## src/rtl/mux2_arbiter_pkg.sv

```systemverilog
// Shared types and defaults for the two-source mux arbiter.
package mux2_arbiter_pkg;

  localparam int unsigned DATA_W        = 4;
  localparam int unsigned MAX_BEATS_DEF = 8;

  typedef enum logic [1:0] {
    IDLE  = 2'd0,
    BUSY0 = 2'd1,
    BUSY1 = 2'd2
  } arb_state_t;

  // Width of a counter that must hold 0..max_beats inclusive.
  function automatic int unsigned cnt_w(input int unsigned max_beats);
    return $clog2(max_beats + 1);
  endfunction

endpackage

```

## src/rtl/mux2_arbiter_if.sv

```systemverilog
// Two producer handshakes plus one consumer handshake around the shared mux.
interface mux2_arbiter_if
  import mux2_arbiter_pkg::*;
#(
  parameter int unsigned W = DATA_W
);

  logic [W-1:0] d0;
  logic         v0;
  logic         last0;
  logic         rdy0;
  logic [W-1:0] d1;
  logic         v1;
  logic         last1;
  logic         rdy1;
  logic [W-1:0] y;
  logic         y_valid;
  logic         y_last;
  logic         y_sel;
  logic         y_ready;

  // Environment side: drives producers and the consumer ready.
  modport master (
    output d0, v0, last0, d1, v1, last1, y_ready,
    input  rdy0, rdy1, y, y_valid, y_last, y_sel
  );

  // Arbiter side.
  modport slave (
    input  d0, v0, last0, d1, v1, last1, y_ready,
    output rdy0, rdy1, y, y_valid, y_last, y_sel
  );

endinterface

```

## src/rtl/mux2_arbiter_mux2_w.sv

```systemverilog
// Plain W-bit 2:1 data select shared by both sources.
module mux2_w
  import mux2_arbiter_pkg::*;
#(
  parameter int unsigned W = DATA_W
) (
  input  logic [W-1:0] d0_i,
  input  logic [W-1:0] d1_i,
  input  logic         sel_i,
  output logic [W-1:0] y_o
);

  // sel_i = 1 picks source 1.
  assign y_o = sel_i ? d1_i : d0_i;

endmodule

```

## src/rtl/mux2_arbiter.sv

```systemverilog
// Round-robin, packet-locking arbiter in front of a shared mux, with a
// one-entry registered output stage toward the consumer.
module mux2_arbiter
  import mux2_arbiter_pkg::*;
#(
  parameter int unsigned W         = DATA_W,
  parameter int unsigned MAX_BEATS = MAX_BEATS_DEF
) (
  input  logic             clk,
  input  logic             rst,
  mux2_arbiter_if.slave    bus
);

  localparam int unsigned CW = cnt_w(MAX_BEATS);

  arb_state_t    state_q, state_d;
  logic          prio_q, prio_d;
  logic [CW-1:0] cnt_q, cnt_d;
  logic [W-1:0]  y_q, y_d;
  logic          y_valid_q, y_valid_d;
  logic          y_last_q, y_last_d;
  logic          y_sel_q, y_sel_d;

  logic          sel_c;
  logic [W-1:0]  mux_y_c;
  logic          out_free_c;
  logic          rdy0_c, rdy1_c;
  logic          src_v_c, src_last_c, xfer_last_c;

  mux2_w #(.W(W)) u_mux (
    .d0_i  (bus.d0),
    .d1_i  (bus.d1),
    .sel_i (sel_c),
    .y_o   (mux_y_c)
  );

  // Output slot can take a beat when empty or draining this cycle.
  assign out_free_c = !y_valid_q || bus.y_ready;

  // Grant selection, beat acceptance and output-stage load/drain.
  always_comb begin
    state_d     = state_q;
    prio_d      = prio_q;
    cnt_d       = cnt_q;
    y_d         = y_q;
    y_valid_d   = y_valid_q && !bus.y_ready;
    y_last_d    = y_last_q;
    y_sel_d     = y_sel_q;
    sel_c       = 1'b0;
    rdy0_c      = 1'b0;
    rdy1_c      = 1'b0;
    src_v_c     = 1'b0;
    src_last_c  = 1'b0;
    xfer_last_c = 1'b0;
    case (state_q)
      IDLE: begin
        cnt_d = '0;
        if (bus.v0 && bus.v1) begin
          state_d = prio_q ? BUSY1 : BUSY0;
        end else if (bus.v0) begin
          state_d = BUSY0;
        end else if (bus.v1) begin
          state_d = BUSY1;
        end
      end
      BUSY0, BUSY1: begin
        sel_c      = (state_q == BUSY1);
        src_v_c    = sel_c ? bus.v1 : bus.v0;
        src_last_c = sel_c ? bus.last1 : bus.last0;
        rdy0_c     = !sel_c && out_free_c;
        rdy1_c     = sel_c && out_free_c;
        if (src_v_c && out_free_c) begin
          // Beat limit forces a release even without a source last.
          xfer_last_c = src_last_c || (cnt_q == CW'(MAX_BEATS - 1));
          y_d         = mux_y_c;
          y_sel_d     = sel_c;
          y_valid_d   = 1'b1;
          y_last_d    = xfer_last_c;
          cnt_d       = cnt_q + CW'(1);
          if (xfer_last_c) begin
            state_d = IDLE;
            prio_d  = !sel_c;
          end
        end
      end
      default: begin
        state_d = IDLE;
      end
    endcase
  end

  // State, priority, beat counter and output register.
  always_ff @(posedge clk or negedge rst) begin
    if (!rst) begin
      state_q   <= IDLE;
      prio_q    <= 1'b0;
      cnt_q     <= '0;
      y_q       <= '0;
      y_valid_q <= 1'b0;
      y_last_q  <= 1'b0;
      y_sel_q   <= 1'b0;
    end else begin
      state_q   <= state_d;
      prio_q    <= prio_d;
      cnt_q     <= cnt_d;
      y_q       <= y_d;
      y_valid_q <= y_valid_d;
      y_last_q  <= y_last_d;
      y_sel_q   <= y_sel_d;
    end
  end

  assign bus.rdy0    = rdy0_c;
  assign bus.rdy1    = rdy1_c;
  assign bus.y       = y_q;
  assign bus.y_valid = y_valid_q;
  assign bus.y_last  = y_last_q;
  assign bus.y_sel   = y_sel_q;

endmodule
```

## src/flat_wrapper.sv

```systemverilog
// flat-port wrapper written by rule: the top's interface ports become plain ports
module mux2_arbiter_flat import mux2_arbiter_pkg::*;
#(
  parameter int unsigned W         = DATA_W,
  parameter int unsigned MAX_BEATS = MAX_BEATS_DEF
)
  (clk, rst, bus_d0, bus_v0, bus_last0, bus_d1, bus_v1, bus_last1, bus_y_ready, bus_rdy0, bus_rdy1, bus_y, bus_y_valid, bus_y_last, bus_y_sel);
  mux2_arbiter_if #(.W(W)) bus_i ();
  input  logic clk;
  input  logic rst;
  input wire logic [$bits(bus_i.d0)-1:0] bus_d0;
  input wire logic [$bits(bus_i.v0)-1:0] bus_v0;
  input wire logic [$bits(bus_i.last0)-1:0] bus_last0;
  input wire logic [$bits(bus_i.d1)-1:0] bus_d1;
  input wire logic [$bits(bus_i.v1)-1:0] bus_v1;
  input wire logic [$bits(bus_i.last1)-1:0] bus_last1;
  input wire logic [$bits(bus_i.y_ready)-1:0] bus_y_ready;
  output wire logic [$bits(bus_i.rdy0)-1:0] bus_rdy0;
  output wire logic [$bits(bus_i.rdy1)-1:0] bus_rdy1;
  output wire logic [$bits(bus_i.y)-1:0] bus_y;
  output wire logic [$bits(bus_i.y_valid)-1:0] bus_y_valid;
  output wire logic [$bits(bus_i.y_last)-1:0] bus_y_last;
  output wire logic [$bits(bus_i.y_sel)-1:0] bus_y_sel;
  assign bus_i.d0 = bus_d0;
  assign bus_i.v0 = bus_v0;
  assign bus_i.last0 = bus_last0;
  assign bus_i.d1 = bus_d1;
  assign bus_i.v1 = bus_v1;
  assign bus_i.last1 = bus_last1;
  assign bus_i.y_ready = bus_y_ready;
  assign bus_rdy0 = bus_i.rdy0;
  assign bus_rdy1 = bus_i.rdy1;
  assign bus_y = bus_i.y;
  assign bus_y_valid = bus_i.y_valid;
  assign bus_y_last = bus_i.y_last;
  assign bus_y_sel = bus_i.y_sel;
  mux2_arbiter #(.W(W), .MAX_BEATS(MAX_BEATS)) u_core (.clk(clk), .rst(rst), .bus(bus_i));
endmodule
```

## config.mk

```make
export PLATFORM = asap7
export DESIGN_NAME = mux2_arbiter_flat
export DESIGN_NICKNAME = d
export VERILOG_FILES = /design/src/rtl/mux2_arbiter_pkg.sv /design/src/rtl/mux2_arbiter_if.sv /design/src/rtl/mux2_arbiter_mux2_w.sv /design/src/rtl/mux2_arbiter.sv /design/src/flat_wrapper.sv
export SDC_FILE = /design/constraint.sdc
export NUM_CORES = 1
export LEC_CHECK = 0
export BUFFER_PORTS_ARGS = -buffer_cell BUFx2_ASAP7_75t_R
export CAP_MARGIN = 15
export CELL_PAD_IN_SITES_DETAIL_PLACEMENT = 0
export CELL_PAD_IN_SITES_GLOBAL_PLACEMENT = 1
export CORE_MARGIN = 1
export CORE_UTILIZATION = 25
export CORNER = TC
export CTS_BUF_LIST = BUFx8_ASAP7_75t_R
export DETAILED_ROUTE_END_ITERATION = 8
export PLACE_DENSITY_LB_ADDON = 0.1
export SLEW_MARGIN = 10
export SYNTH_ARGS = -nofsm -noshare
export SYNTH_HDL_FRONTEND = slang
export SYNTH_HIERARCHICAL = 1
export SYNTH_MINIMUM_KEEP_SIZE = 0
export SYNTH_SLANG_ARGS = --single-unit
```

## constraint.sdc

```tcl
# times in ps, capacitances in fF
create_clock -name clk -period 500 [get_ports clk]
set_input_delay 0 -clock clk [delete_from_list [all_inputs] [get_ports clk]]
set_output_delay 0 -clock clk [all_outputs]
set_load 1 [all_outputs]
```

==> flow_summary.json, run 1 <==
{
  "drt_iter0_markers": 13,
  "whs_path_depth": 3,
  "required_ps": 528,
  "worst_pin_slew_ps": 61.9,
  "ant_nets": 0,
  "internal-power_uw": 126,
  "netlist_top_cells_count": "DFFASRHQNx1, INVx1, AND2x2",
  "use_m2_pct": 8.68,
  "cts_buffers": 3,
  "power.share.sequential_pct": 30.2,
  "worst_ep_arrival_time_ps": 294,
  "power_uw": 192,
  "worst-setup-path-type": "flop to flop",
  "hold_viol_final": 0,
  "report.final.slew_viol_count": 0,
  "wl_m3_um": 111,
  "ys_warn_count": 34,
  "core.rowCount": 24,
  "period_minus_slack_ps": 266,
  "vias": 875,
  "yosysTopAreaCellShare_pct": 46.0,
  "p_comb_share_pct": 49.6,
  "yosysMostFrequentCell": "DFFASRHQNx1",
  "leakagePower_uw": 0.0107,
  "maxCapViolCount": 0,
  "fin_nets": 142,
  "cp_slowest_stage_delay_ps": 76,
  "vias_per_cell": 5.03,
  "clk_pin_slew_ps": 13,
  "p_switching_uw": 65.9,
  "syn2layout_area_growth_pct": 40.2,
  "sw_frac_of_total_pct": 34.4,
  "grt_max_degree": 15,
  "routed_wl_um": 248,
  "rr_worst_depth": 6,
  "ctsLongestPathBuffers": 2,
  "root_buffer": "BUFx8",
  "diodes": 0,
  "wl_m4_um": 18,
  "setup_viol": 0,
  "setup_tns_ps": 0,
  "cts_setup_buffers": 0,
  "ys_ff_latch": 14,
  "wl_m2_um": 97,
  "path_cells": "INVx1, AND2x6, AO221x2, NAND3x1, AO32x1, BUFx2",
  "h-tree-depth": 1,
  "hold_buffers": 5,
  "synthTopCellsByArea": "DFFASRHQNx1, AND2x2, AO21x1",
  "top_usage_layer": "M2",
  "insertion_delay_ps": 43,
  "grt_util_all_layers_pct": 4.22,
  "place_ws_ps": 247,
  "core_area_um2": 43.7,
  "async_flop_share_pct": 100,
  "cp_num_cells": 6,
  "die_w_um": 8.80,
  "cts_tree": "built",
  "dp_hpwl_um": 195,
  "wire_per_inst_um": 1.43,
  "die_y_um": 8.80,
  "rsz0062_at_grt": "false",
  "grt_overflow": 0,
  "firstDrtPassIters": 2,
  "netlist_instances": 82,
  "pwr-share-clk_pct": 20.1,
  "clock_skew_ps": 1.14,
  "dieArea_um2": 77.4,
  "slowest_stage": "DFFASRHQNx1",
  "outcome": "finished, final reports clean",
  "crit_fanout": 10,
  "drc_errors": 0,
  "netlist_area_um2": 11.5,
  "fin_crit_sh_pct": 53.3,
  "io_buffers": 23,
  "place_congestion": 0.482,
  "relSlewSlack_pct": 80.6,
  "synth.distinct_cells": 25,
  "setup_slack_ps": 234,
  "start_util_pct": 26.4,
  "max_freq_mhz": 3750,
  "crit_buf_inv": 2,
  "p_per_area_nw_per_um2": 11800,
  "m3_usage_pct": 7.54,
  "grt_first_pass_wirelength_um": 404,
  "crit_family": "flip-flops",
  "post_cts_resized": 0,
  "irDropWorstVdd_mv": 2.52,
  "min_path_type": "input pin to flop",
  "syn_avg_cell_area_um2": 0.141,
  "io_pins": 24,
  "yosysSeqAreaShare_pct": 46.0,
  "end_kind": "flop",
  "worst_setup_path_start_kind": "flop",
  "grt_pass1_vias": 886,
  "synth_ff_type": "DFFASRHQNx1",
  "clkSinkCount": 14,
  "layout-drive-gt1-share_pct": 46.0,
  "synth_top_area_cell": "DFFASRHQNx1",
  "gr-usage-m4_pct": 2.25
}
per-stage QoR:
step	area [um^2]	hold slack [ps]	utilization (%)	instances
after floorplan	12.1	-21.2	-	95
after global placement	15.1	8.91	34.6	165
after detailed placement	15.1	8.80	34.6	165
after CTS	16.2	4.46	37.0	174
after global routing	16.2	6.33	37.0	174
final	16.2	4.80	37.0	174
routing by layer:
layer / vias up / part of all wire, %
M1: 352 / -
M2: 469 / 39
M3: 33 / 45
M4: 21 / 7.3
M5: 0 / 8.1
M6: 0 / 0
M7: - / 0
final timing paths:
kind / slack [ps] / endpoint / start
worst min register to register: 62 / u_core/cnt_q[2] / u_core/cnt_q[2]
worst max register to register: 234 / u_core/state_q[1] / u_core/state_q[1]
max in group asynchronous: 476 / u_core/bus.y_last / rst
worst max-delay path: 234 / u_core/state_q[1] / u_core/state_q[1]
min in group asynchronous: 8 / u_core/bus.y_sel / rst
worst min-delay path: 5 / u_core/bus.y_valid / bus_y_ready
placed cells by master (no fill, tap or decap):
| cell | count |
|---|---|
| AND2x2 | 9 |
| AND2x6 | 1 |
| AND3x1 | 7 |
| AND4x2 | 1 |
| AO21x1 | 8 |
| AO21x2 | 5 |
| AO221x2 | 1 |
| AO22x2 | 1 |
| AO32x1 | 2 |
| AOI21x1 | 2 |
| BUFx2 | 28 |
| BUFx8 | 4 |
| DFFASRHQNx1 | 14 |
| INVx1 | 12 |
| NAND2x1 | 4 |
| NAND2x2 | 1 |
| NAND3x1 | 1 |
| NOR2x1 | 1 |
| NOR3x1 | 1 |
| OA211x2 | 2 |
| OA21x2 | 3 |
| OAI22x1 | 1 |
| OR2x2 | 1 |
| OR3x1 | 1 |
| TIEHIx1 | 14 |
| XOR2x2 | 1 |
area by class of cell:
class	instances	area, um^2
Fill cell	227	27.6
Multi-Input combinational cell	54	5.60
Sequential cell	14	5.31
Timing Repair Buffer	28	2.04
Tap cell	48	1.40
Clock buffer	4	0.700
Tie cell	14	0.612
Inverter	12	0.525
registers in the layout, indices dropped and copies added (netlist names):
| name | flops |
|---|---|
| u_core/bus.y | 4 |
| u_core/bus.y_last | 1 |
| u_core/bus.y_sel | 1 |
| u_core/bus.y_valid | 1 |
| u_core/cnt_q | 4 |
| u_core/prio_q | 1 |
| u_core/state_q | 2 |
power groups by stage:
stage / clock network, uW / logic (uW) / registers, uW
final: 38.6 / 95.1 / 58.0
after global routing: 40.4 / 101 / 59.1
after CTS: 39.2 / 96.1 / 58.1
after detailed placement: 0 / 93.9 / 58.8
after global placement: 0 / 94.2 / 58.5
after floorplan: 0 / 73.3 / 57.5
worst reg2reg max path, stage by stage, from the launching register on:
cell         delay, ps
DFFASRHQNx1         76
INVx1               28
AND2x6              34
AO221x2             45
NAND3x1             22
AO32x1              29
BUFx2               18
cells by family after synthesis:
kind of cell | share of synthesized area, %
AOI/OAI and AO/OA | 23.1
xor gates and xnor gates | 1.39
buffers and inverters | 5.18
DFF | 46.0
other | 0.379
and+or+nand+nor | 24.0
No activity file was read; power rests on OpenSTA's default activity.
==> inputs of run 2 (changes only) <==
==> constraint.sdc (replaced) <==
# times in ps, capacitances in fF
create_clock -name clk -period 260 [get_ports clk]
set_input_delay 0 -clock clk [delete_from_list [all_inputs] [get_ports clk]]
set_output_delay 0 -clock clk [all_outputs]
set_load 1 [all_outputs]
==> flow_summary.json, run 2 (synthesis gave the netlist of run 1 again) <==
{
  "rsz0062_at_grt": "false",
  "final_cell_mix": "BUFx2, DFFASRHQNx1, TIEHIx1, INVx1, AND2x2",
  "clkSinkCount": 14,
  "post_cts_resized": 0,
  "min_path_type": "input pin to flop",
  "path_cells": "INVx1, AND2x6, AO221x2, NAND3x1, AO32x1",
  "whs_ps": 3.76,
  "grt_overflow": 0,
  "worst-setup-path-type": "flop to flop",
  "grt_util_all_layers_pct": 4.22,
  "core.rowCount": 24,
  "clk_pin_slew_ps": 14,
  "outcome": "finished, final reports clean",
  "cts_buffers": 3,
  "cp_slowest_stage_delay_ps": 75,
  "nFillCells": 245,
  "cts_setup_buffers": 0,
  "routed_wl_um": 244,
  "drc_errors": 0,
  "sw_frac_of_total_pct": 34.4,
  "grt_max_degree": 15,
  "setup_tns_ps": 0,
  "p_switching_uw": 126,
  "period_minus_slack_ps": 248,
  "worst_ep_arrival_time_ps": 276,
  "crit_family": "flip-flops",
  "syn2layout_area_growth_pct": 40.9,
  "die_w_um": 8.80,
  "ant_nets": 0,
  "hold_buffers": 5,
  "clock_skew_ps": 1.48,
  "wire_per_inst_um": 1.39,
  "mostFrequentLayoutCell": "BUFx2",
  "internal-power_uw": 242,
  "worst_pin_slew_ps": 63.8,
  "start_util_pct": 26.4,
  "dieArea_um2": 77.4,
  "vias_per_cell": 5.18,
  "grt_first_pass_wirelength_um": 405,
  "die_y_um": 8.80,
  "relSlewSlack_pct": 80.1,
  "worst_setup_path_start_kind": "flop",
  "firstDrtPassIters": 2,
  "root_buffer": "BUFx8",
  "slowest_stage": "DFFASRHQNx1",
  "drt_iter0_markers": 19,
  "leakagePower_uw": 0.0109,
  "pwr-share-clk_pct": 20.5,
  "maxCapViolCount": 0,
  "setup_viol": 0,
  "layout-drive-gt1-share_pct": 46.5,
  "fin_crit_sh_pct": 95.4,
  "utilization_pct": 37.2,
  "end_kind": "flop",
  "io_pins": 24,
  "required_ps": 287,
  "hold_viol_final": 0,
  "fin_nets": 143,
  "h-tree-depth": 1,
  "power.share.sequential_pct": 30.2,
  "crit_fanout": 10,
  "p_comb_share_pct": 49.3,
  "grt_pass1_vias": 909,
  "insertion_delay_ps": 44,
  "crit_buf_inv": 1,
  "cts_tree": "built",
  "report.final.slew_viol_count": 0,
  "ctsLongestPathBuffers": 2,
  "diodes": 0,
  "dp_hpwl_um": 194,
  "setup_slack_ps": 11.9,
  "io_buffers": 23,
  "max_freq_mhz": 4030,
  "place_ws_ps": 11.7,
  "core_area_um2": 43.7,
  "irDropWorstVdd_mv": 2.59,
  "p_per_area_nw_per_um2": 22600,
  "place_congestion": 0.484,
  "vias": 906
}
## run 2: final timing paths
| kind | from | cells past startpoint | to | slack [ps] |
|---|---|---|---|---|
| setup / recovery | u_core/state_q[1] | 5 | u_core/state_q[1] | 12 |
| hold / removal | bus_y_ready | 3 | u_core/bus.y_valid | 4 |
| setup reg to reg | u_core/state_q[1] | 5 | u_core/state_q[1] | 12 |
| hold reg to reg | u_core/cnt_q[3] | 1 | u_core/cnt_q[3] | 63 |
| max in group asynchronous | rst | 4 | u_core/bus.y_last | 235 |
| min in group asynchronous | rst | 4 | u_core/bus.y[0] | 7 |
## run 2: final cells by class
type	instances	area [um^2]	area share (%)
tie cells	14	0.612	3.76
multi-input cells	54	5.60	34.4
repair buffers	29	2.13	13.1
clock buffers	4	0.700	4.30
well taps	48	1.40	8.60
inverters	12	0.525	3.23
flip-flops and latches	14	5.31	32.6
## run 2: worst register-to-register path, delay by kind of cell (launching register included)
kind	cells	stage delay, ps
AOI/OAI and AO/OA	2	75
DFF	1	75
and+or+nand+nor	2	54
buffers and inverters	1	28
## run 2: power by group through the flow
stage,combinational [uW],sequential [uW],clock [uW]
final,182,111,75.5
after global routing,193,113,77.5
after CTS,185,112,75.9
after detailed placement,183,113,0
after global placement,184,112,0
after floorplan,141,111,0
## run 2: through the flow
step                std cells  total power [uW]  cell area (um^2)
floorplan                  95               252              12.1
CTS                       175               372              16.3
finish                    175               368              16.3
detailed placement        166               296              15.2
global placement          166               296              15.2
global route              175               384              16.3
## run 2: routing by layer
| layer | global-route usage [%] | share of wire [%] | wire, um |
|---|---|---|---|
| M2 | 8.63 | 41 | 100 |
| M3 | 7.91 | 45 | 110 |
| M4 | 1.34 | 4.9 | 12 |
| M5 | 2.92 | 8.6 | 21 |
| M6 | 0 | 0 | 0 |
| M7 | 0 | 0 | 0 |
==> inputs of run 3 (changes only) <==
--- a/config.mk
+++ b/config.mk
@@ -5,7 +5,6 @@
 export SDC_FILE = /design/constraint.sdc
 export NUM_CORES = 1
 export LEC_CHECK = 0
-export BUFFER_PORTS_ARGS = -buffer_cell BUFx2_ASAP7_75t_R
 export CAP_MARGIN = 15
 export CELL_PAD_IN_SITES_DETAIL_PLACEMENT = 0
 export CELL_PAD_IN_SITES_GLOBAL_PLACEMENT = 1
@@ -14,7 +13,9 @@
 export CORNER = TC
 export CTS_BUF_LIST = BUFx8_ASAP7_75t_R
 export DETAILED_ROUTE_END_ITERATION = 8
+export DONT_BUFFER_PORTS = 1
 export PLACE_DENSITY_LB_ADDON = 0.1
+export SKIP_CTS_REPAIR_TIMING = 1
 export SLEW_MARGIN = 10
 export SYNTH_ARGS = -nofsm -noshare
 export SYNTH_HDL_FRONTEND = slang
==> constraint.sdc (replaced) <==
# times in ps, capacitances in fF
create_clock -name clk -period 260 [get_ports clk]
set_input_delay 13 -clock clk [delete_from_list [all_inputs] [get_ports clk]]
set_output_delay 13 -clock clk [all_outputs]
set_load 1 [all_outputs]
==> flow_summary.json, run 3 (synthesis gave the netlist of run 1 again) <==
{
  "p_per_area_nw_per_um2": 23700,
  "dp_cells": 144,
  "leakagePower_uw": 0.00937,
  "outcome": "finished, final reports clean",
  "rsz0062_at_grt": "false",
  "clock_skew_ps": 1.09,
  "wl_m3_um": 112,
  "path_cells": "INVx1, AO22x2, NAND2x2, BUFx3, AO32x1",
  "routed_wl_um": 249,
  "cp_slowest_stage_delay_ps": 71,
  "grt_max_degree": 15,
  "clkSinkCount": 14,
  "die_w_um": 8.80,
  "min_path_type": "input pin to flop",
  "end_kind": "flop",
  "drt_iter0_markers": 8,
  "final_cells": 154,
  "wl_m2_um": 101,
  "vias_per_cell": 5.32,
  "required_ps": 287,
  "dieArea_um2": 77.4,
  "crit_buf_inv": 2,
  "cts_buffers": 3,
  "io_pins": 24,
  "setup_viol": 0,
  "wl_m4_um": 17,
  "core.rowCount": 24,
  "slowest_stage": "DFFASRHQNx1",
  "insertion_delay_ps": 43,
  "start_util_pct": 26.4,
  "worst_pin_slew_ps": 64.7,
  "worst_setup_path_start_kind": "flop",
  "max_freq_mhz": 4100,
  "irDropWorstVdd_mv": 3.55,
  "clk_pin_slew_ps": 13,
  "io_buffers": 0,
  "h-tree-depth": 1,
  "worst_ep_arrival_time_ps": 270,
  "relSlewSlack_pct": 79.8,
  "root_buffer": "BUFx8",
  "report.final.slew_viol_count": 0,
  "die_y_um": 8.80,
  "firstDrtPassIters": 2,
  "grt_first_pass_wirelength_um": 394,
  "grt_pass1_vias": 799,
  "ant_nets": 0,
  "crit_family": "compound AO/OA/AOI/OAI gates",
  "diodes": 0,
  "setup_tns_ps": 0,
  "final_cell_mix": "DFFASRHQNx1, TIEHIx1, INVx1, AND2x2, AO21x1",
  "ctsLongestPathBuffers": 2,
  "fin_crit_sh_pct": 93.7,
  "cts_tree": "built",
  "grt_overflow": 0,
  "hold_viol_final": 0,
  "crit_fanout": 8,
  "drc_errors": 0,
  "layout-drive-gt1-share_pct": 35.8,
  "maxCapViolCount": 0,
  "rrSetupSlack_ps": 16,
  "core_area_um2": 43.7,
  "vias": 820,
  "place_congestion": 0.480,
  "grt_util_all_layers_pct": 4.18,
  "worst-setup-path-type": "flop to flop",
  "whs_ps": 1.06,
  "fin_nets": 122,
  "period_minus_slack_ps": 244,
  "syn2layout_area_growth_pct": 27.8,
  "dp_hpwl_um": 193,
  "wire_per_inst_um": 1.62
}
## run 3: cell types whose count changed in the layout (fill, tap and decap cells not counted), sizes merged
cell  change
BUF      -21
## run 3: metrics by stage
| step | power (uW) | instance area, um^2 | setup WS (ps) | util, % |
|---|---|---|---|---|
| after CTS | 350 | 14.3 | 15.7 | 32.7 |
| final | 349 | 14.8 | 16.3 | 33.7 |
| after global routing | 365 | 14.8 | 5.02 | 33.7 |
| after detailed placement | 275 | 13.6 | 15.7 | 31.1 |
| after global placement | 276 | 13.6 | 17.2 | 31.1 |
| after floorplan | 252 | 12.1 | 24.4 | - |
## run 3: path summary, 6_finish.rpt
| check | from | endpoint | depth (start not counted) |
|---|---|---|---|
| worst max-delay path | u_core/state_q[0] | u_core/bus.y_sel | 5 |
| worst max register to register | u_core/state_q[0] | u_core/bus.y_sel | 5 |
| worst min register to register | u_core/cnt_q[3] | u_core/cnt_q[3] | 1 |
| min in group asynchronous | rst | u_core/bus.y_sel | 3 |
| worst min-delay path | bus_v0 | u_core/state_q[1] | 3 |
| max in group asynchronous | rst | u_core/cnt_q[1] | 3 |
## run 3: layout make-up
cell class | instances | area (um^2)
repair buffers | 8 | 0.612
tie cells | 14 | 0.612
fillers | 221 | 29.0
clock buffers | 4 | 0.700
well taps | 48 | 1.40
multi-input cells | 54 | 5.60
inverters | 12 | 0.525
flip-flops and latches | 14 | 5.31
## run 3: where the power goes
part           total [uW]  internal, uW  switching, uW
Combinational         166          81.7           84.2
Clock                73.8          51.9           21.9
Sequential            110          93.5           16.0
## run 3: worst register-to-register path: cells and delay by family, from the launching register on
family,cells,stage delay [ps]
compound gates,2,72
flops,1,71
buf+inv,2,59
simple gates,1,25
## run 3: per-layer routing
metal	share of wire (%)	track usage, %	vias up
M6	0	0	0
M5	6.8	1.91	0
M4	6.8	2.14	20
M1	-	-	312
M2	41	9.22	457
M7	0	0	-
M3	45	7.34	31
